### src/rtl/banner_reveal_ctrl.sv
// Frame-locked banner sequencer: typewriter reveal of N_CHARS glyph slots,
// a blink phase over the whole banner, then a steady hold until restart/abort.
module banner_reveal_ctrl #(
    parameter int unsigned N_CHARS       = 6,
    parameter int unsigned REVEAL_FRAMES = 8,
    parameter int unsigned BLINK_FRAMES  = 15,
    parameter int unsigned BLINK_TOGGLES = 6
) (
    input  logic               clk,
    input  logic               rst_n,
    input  logic               frame_tick,
    input  logic               start,
    input  logic               abort,
    output logic [N_CHARS-1:0] en_vec,
    output logic [3:0]         reveal_cnt,
    output logic               busy,
    output logic               done
);
    localparam int unsigned      CNT_W       = 8;
    localparam logic [CNT_W-1:0] REVEAL_LAST = CNT_W'(REVEAL_FRAMES - 1);
    localparam logic [CNT_W-1:0] BLINK_LAST  = CNT_W'(BLINK_FRAMES - 1);
    localparam logic [CNT_W-1:0] TOGGLE_END  = CNT_W'(BLINK_TOGGLES);
    localparam logic [3:0]       CHARS_END   = 4'(N_CHARS);

    typedef enum logic [1:0] {
        IDLE   = 2'd0,
        REVEAL = 2'd1,
        BLINK  = 2'd2,
        DONE   = 2'd3
    } state_t;

    state_t             state;
    logic [CNT_W-1:0]   frame_cnt;
    logic [CNT_W-1:0]   toggle_cnt;
    logic               visible;
    logic [3:0]         reveal_next;
    logic [CNT_W-1:0]   toggle_next;
    logic [N_CHARS-1:0] reveal_mask;

    // Next counter values and the enable pattern for the next reveal count
    always_comb begin
        reveal_next = reveal_cnt + 4'd1;
        toggle_next = toggle_cnt + CNT_W'(1);
        reveal_mask = '0;
        for (int k = 0; k < int'(N_CHARS); k++) begin
            reveal_mask[k] = (4'(k) < reveal_next);
        end
    end

    // Sequencer: abort beats start beats frame_tick; en_vec only moves on those events
    always_ff @(posedge clk or negedge rst_n) begin
        if (!rst_n) begin
            state      <= IDLE;
            en_vec     <= '0;
            reveal_cnt <= '0;
            busy       <= 1'b0;
            done       <= 1'b0;
            frame_cnt  <= '0;
            toggle_cnt <= '0;
            visible    <= 1'b0;
        end else if (abort) begin
            state      <= IDLE;
            en_vec     <= '0;
            reveal_cnt <= '0;
            busy       <= 1'b0;
            done       <= 1'b0;
            frame_cnt  <= '0;
            toggle_cnt <= '0;
            visible    <= 1'b0;
        end else if (start && (state == IDLE || state == DONE)) begin
            state      <= REVEAL;
            en_vec     <= '0;
            reveal_cnt <= '0;
            busy       <= 1'b1;
            done       <= 1'b0;
            frame_cnt  <= '0;
            toggle_cnt <= '0;
            visible    <= 1'b0;
        end else if (frame_tick) begin
            case (state)
                REVEAL: begin
                    if (frame_cnt == REVEAL_LAST) begin
                        frame_cnt  <= '0;
                        reveal_cnt <= reveal_next;
                        if (reveal_next == CHARS_END) begin
                            state      <= BLINK;
                            visible    <= 1'b1;
                            toggle_cnt <= '0;
                            en_vec     <= '1;
                        end else begin
                            en_vec <= reveal_mask;
                        end
                    end else begin
                        frame_cnt <= frame_cnt + CNT_W'(1);
                    end
                end
                BLINK: begin
                    if (frame_cnt == BLINK_LAST) begin
                        frame_cnt  <= '0;
                        visible    <= !visible;
                        toggle_cnt <= toggle_next;
                        if (toggle_next == TOGGLE_END) begin
                            state  <= DONE;
                            busy   <= 1'b0;
                            done   <= 1'b1;
                            en_vec <= '1;
                        end else begin
                            // visible is about to flip, so drive the new phase
                            en_vec <= visible ? '0 : '1;
                        end
                    end else begin
                        frame_cnt <= frame_cnt + CNT_W'(1);
                    end
                end
                default: begin
                end
            endcase
        end
    end

endmodule
### config.mk
export PLATFORM = ihp-sg13g2
export DESIGN_NAME = banner_reveal_ctrl
export DESIGN_NICKNAME = d
export VERILOG_FILES = /design/src/rtl/banner_reveal_ctrl.sv
export SDC_FILE = /design/constraint.sdc
export NUM_CORES = 1
export LEC_CHECK = 0
export ABC_AREA = 1
export BUFFER_PORTS_ARGS = -buffer_cell sg13g2_buf_4
export CAP_MARGIN = 30
export CORE_MARGIN = 22
export CORE_UTILIZATION = 60
export CTS_BUF_LIST = sg13g2_buf_2 sg13g2_buf_4 sg13g2_buf_8
export DETAILED_ROUTE_END_ITERATION = 12
export PLACE_DENSITY = 0.83
export REMOVE_ABC_BUFFERS = 1
export SLEW_MARGIN = 20
export SYNTH_ARGS = -nofsm -noshare
export SYNTH_HDL_FRONTEND = slang
export SYNTH_SLANG_ARGS = --single-unit
### constraint.sdc
create_clock -name clk -period 2.4 [get_ports clk]
set_input_delay 0 -clock clk [delete_from_list [all_inputs] [get_ports clk]]
set_output_delay 0 -clock clk [all_outputs]
set_load 0.02 [all_outputs]
==> flow_metrics.py <==
metrics = {
    "status": {
        "outcome": "complete, no violations",
    },
    "detailed_routing": {
        "drc": 0,
        "via_count": 1446,
        "drtAntennaViolNets": 0,
        "route.metal4.wl_microns": 101,
        "via_per_inst": 5.67,
        "drt-total-wl_microns": 4950,
        "dr.pass1.iters": 4,
        "avgRoutedWirePerCell_microns": 19.4,
        "first_iter_violations": 48,
        "wl_metal3_microns": 2090,
        "wl_metal2_microns": 2760,
    },
    "global_routing": {
        "grtUsageTotal_pct": 5.57,
        "grt_pass1_wl_microns": 8420,
        "globalRoute.totalOverflow": 0,
        "grt_pass1_vias": 1479,
        "grt_max_degree": 9,
        "grt_antenna_before_repair": 0,
    },
    "clocking": {
        "cts_resized": 0,
        "cts_made_buffers": 9,
        "cts_root_buf": "buf_4",
        "cts_tree": "built",
        "clk_latency_ns": 0.22,
        "clk_pin_slew_ns": 0.04,
        "htreeDepth": 3,
        "cts.path.max_buffers": 2,
        "clock_sinks": 31,
        "cts_setup_buffers": 0,
    },
    "setup_path": {
        "arrival_ns": 1.58,
        "worstSetupPathType": "reg2reg",
        "critPathLaunchType": "flip-flop",
        "cp.required_ns": 2.51,
        "crit_path_max_fanout": 8,
        "worstReg2RegStart": "state[1]",
        "ff2ff_setup_slack_ns": 0.93,
        "r2r.worst_path.cells": 14,
        "r2r_end": "toggle_cnt[2]",
        "cp-end-kind": "flip-flop",
    },
    "floorplanning": {
        "rows": 18,
        "n_tap_cell": 0,
        "ios": 17,
        "die_y_microns": 116,
        "die-width_microns": 116,
        "start_util_pct": 63.7,
        "die_area_sq_um": 13500,
        "core_sq_um": 4900,
    },
    "synthesis": {
        "synth_area_leaders": "dfrbpq_1, nand2_1, nor2_1",
        "synth_xor_area_share_pct": 0.465,
        "ys_seq_area_share_pct": 48.6,
        "yosysUniqueCellTypes": 23,
        "synth-simple-area-share_pct": 29.2,
        "yosys.area.top_type": "dfrbpq_1",
        "synth_area_per_cell_sq_um": 14.1,
        "synth_comb_area_leader": "simple AND/OR/NAND/NOR gates",
        "muxShareOfSynthArea_pct": 1.16,
        "syn_area_sq_um": 3120,
        "yosys_warnings": 1,
        "ys_seq_elements": 31,
        "syn-instance-count": 222,
        "synth_compound_area_share_pct": 12.5,
        "synthDominantCellAreaShare_pct": 48.6,
    },
    "timing": {
        "hold_slack_ns": 0.0627,
        "grt_setup_unrepaired": "no",
        "drv_fanout": 0,
        "layout_setup_ws_ns": 0.930,
        "finClkSkew_ns": 0.00712,
        "slew_headroom_pct": 90.8,
        "slew_violations": 0,
        "clock.fmax_mhz": 680,
        "fin_tns_setup_ns": 0,
        "tightest_slew_ns": 0.230,
        "setup_violations": 0,
        "min_period_ns": 1.47,
        "hold_violations": 0,
        "fin_crit_sh_pct": 61.2,
    },
    "layout": {
        "drive_above_1_share_pct": 16.9,
        "insertedDiodeCount": 0,
        "fill_cells": 255,
        "fin_nets": 261,
        "final_cells": 255,
        "multi_input_area_sq_um": 1350,
        "syn_to_final_growth_pct": 13.4,
        "ff_latch_area_sq_um": 1520,
    },
    "placement": {
        "gp_congestion": 0.483,
        "dpl_worst_slack_ns": 0.948,
        "port_buffers": 16,
        "dp.cells": 243,
        "hpwl_microns": 3960,
    },
    "pwr": {
        "cellPowerDensity_nw_per_um2": 407,
        "power.internal_mw": 1.08,
        "switching_share_pct": 25.4,
        "ir_drop_uv": 3820,
        "leakagePower_nw": 99.5,
        "seqPwrFrac_pct": 58.5,
        "pwr-share-comb_pct": 23.9,
        "switchingPower_uw": 366,
        "clockPowerShare_pct": 17.7,
    },
    "worst_hold_path": {
        "hold_path_depth": 4,
        "hp-class": "in2reg",
        "hp-start": "abort",
        "worstHoldEndpoint": "state[1]",
    },
    "flow_run": {
        "drv_cap": 0,
    },
}
worst max-delay path, cell delays in order (launching register included):
cell	delay, ns
dfrbpq_1	0.22
inv_4	0.04
nor2_2	0.13
nor2_2	0.07
nand2_1	0.05
nand2_2	0.11
inv_4	0.07
nand3_1	0.10
nand2_2	0.06
inv_4	0.04
nand2_2	0.07
buf_1	0.21
inv_4	0.08
a21oi_1	0.08
nor2_1	0.04
cell families (layout without fill, tap and decap cells):
logic type,count (synthesis),count (layout)
flops,31,31
compound gates,41,41
xor+xnor,1,1
simple gates,109,109
buf+inv,38,71
mux,2,2
sequential cells by signal (all words and copies together), names as in the netlist:
name,cells
busy,1
state,2
visible,1
en_vec,6
toggle_cnt,8
frame_cnt,8
reveal_cnt,4
done,1
metal layers:
layer,vias to the layer above,share of wire (%),track usage [%]
Metal1,811,-,-
Metal2,621,56,15.0
Metal3,14,42,8.17
Metal4,0,2.0,0
Metal5,-,0,0
area by class of cell:
type | instances | share of cell area, %
clock buffer | 9 | 3.69
clock inverter | 1 | 0.154
inverter | 36 | 6.15
multi-input combinational | 153 | 38.2
sequential | 31 | 42.9
timing repair buffer | 25 | 8.91
worst max path at each step:
stage	from	end	slack, ns	cells past startpoint
after global routing	state[1]	toggle_cnt[1]	0.80	14
after floorplan	state[1]	visible	1.12	11
after detailed placement	state[1]	toggle_cnt[2]	0.95	14
final	state[1]	toggle_cnt[2]	0.93	14
after global placement	state[1]	toggle_cnt[4]	1.01	14
after CTS	state[1]	toggle_cnt[2]	0.94	14
cell usage after synthesis:
| cell | number |
|---|---|
| nand2_1 | 39 |
| inv_1 | 32 |
| dfrbpq_1 | 31 |
| nor2_1 | 27 |
| o21ai_1 | 20 |
| a21oi_1 | 15 |
| nand3_1 | 12 |
| nor3_1 | 7 |
| nand2_2 | 6 |
| a22oi_1 | 4 |
| inv_4 | 4 |
| nand2b_1 | 4 |
| nand4_1 | 4 |
| nor2_2 | 4 |
| a21oi_2 | 2 |
| mux2_1 | 2 |
| nand3b_1 | 2 |
| nor2b_1 | 2 |
| buf_2 | 1 |
| buf_8 | 1 |
| nor2b_2 | 1 |
| nor3_2 | 1 |
| xnor2_1 | 1 |
power groups by stage:
stage               clock [mW]  sequential [mW]  combinational, mW
floorplan                    0            0.868              0.206
global placement             0            0.852              0.339
detailed placement           0            0.853              0.342
CTS                      0.261            0.844              0.346
global route             0.280            0.850              0.383
finish                   0.255            0.844              0.344
layout by cell type, fill, tap and decap left out, types with 4 or more instances in the layout:
cell type / Yosys / routed
nand2_1: 39 / 39
inv_1: 32 / 33
dfrbpq_1: 31 / 31
nor2_1: 27 / 27
buf_4: 0 / 25
o21ai_1: 20 / 20
a21oi_1: 15 / 15
nand3_1: 12 / 12
nor3_1: 7 / 7
buf_1: 0 / 7
nand2_2: 6 / 6
inv_4: 4 / 4
nor2_2: 4 / 4
nand4_1: 4 / 4
nand2b_1: 4 / 4
a22oi_1: 4 / 4
repair_timing:
item	CTS	global route
hold buffers	2	0
setup endpoints to repair	0	0
hold endpoints to repair	4	0
metrics by stage:
| step | cell area (sq um) | util [%] | total power, mW |
|---|---|---|---|
| final | 3540 | 72.3 | 1.44 |
| after global routing | 3540 | 72.3 | 1.51 |
| after CTS | 3540 | 72.3 | 1.45 |
| after detailed placement | 3370 | 68.9 | 1.20 |
| after global placement | 3370 | 68.9 | 1.19 |
| after floorplan | 3090 | - | 1.07 |
No activity file was read; power rests on OpenSTA's default activity.
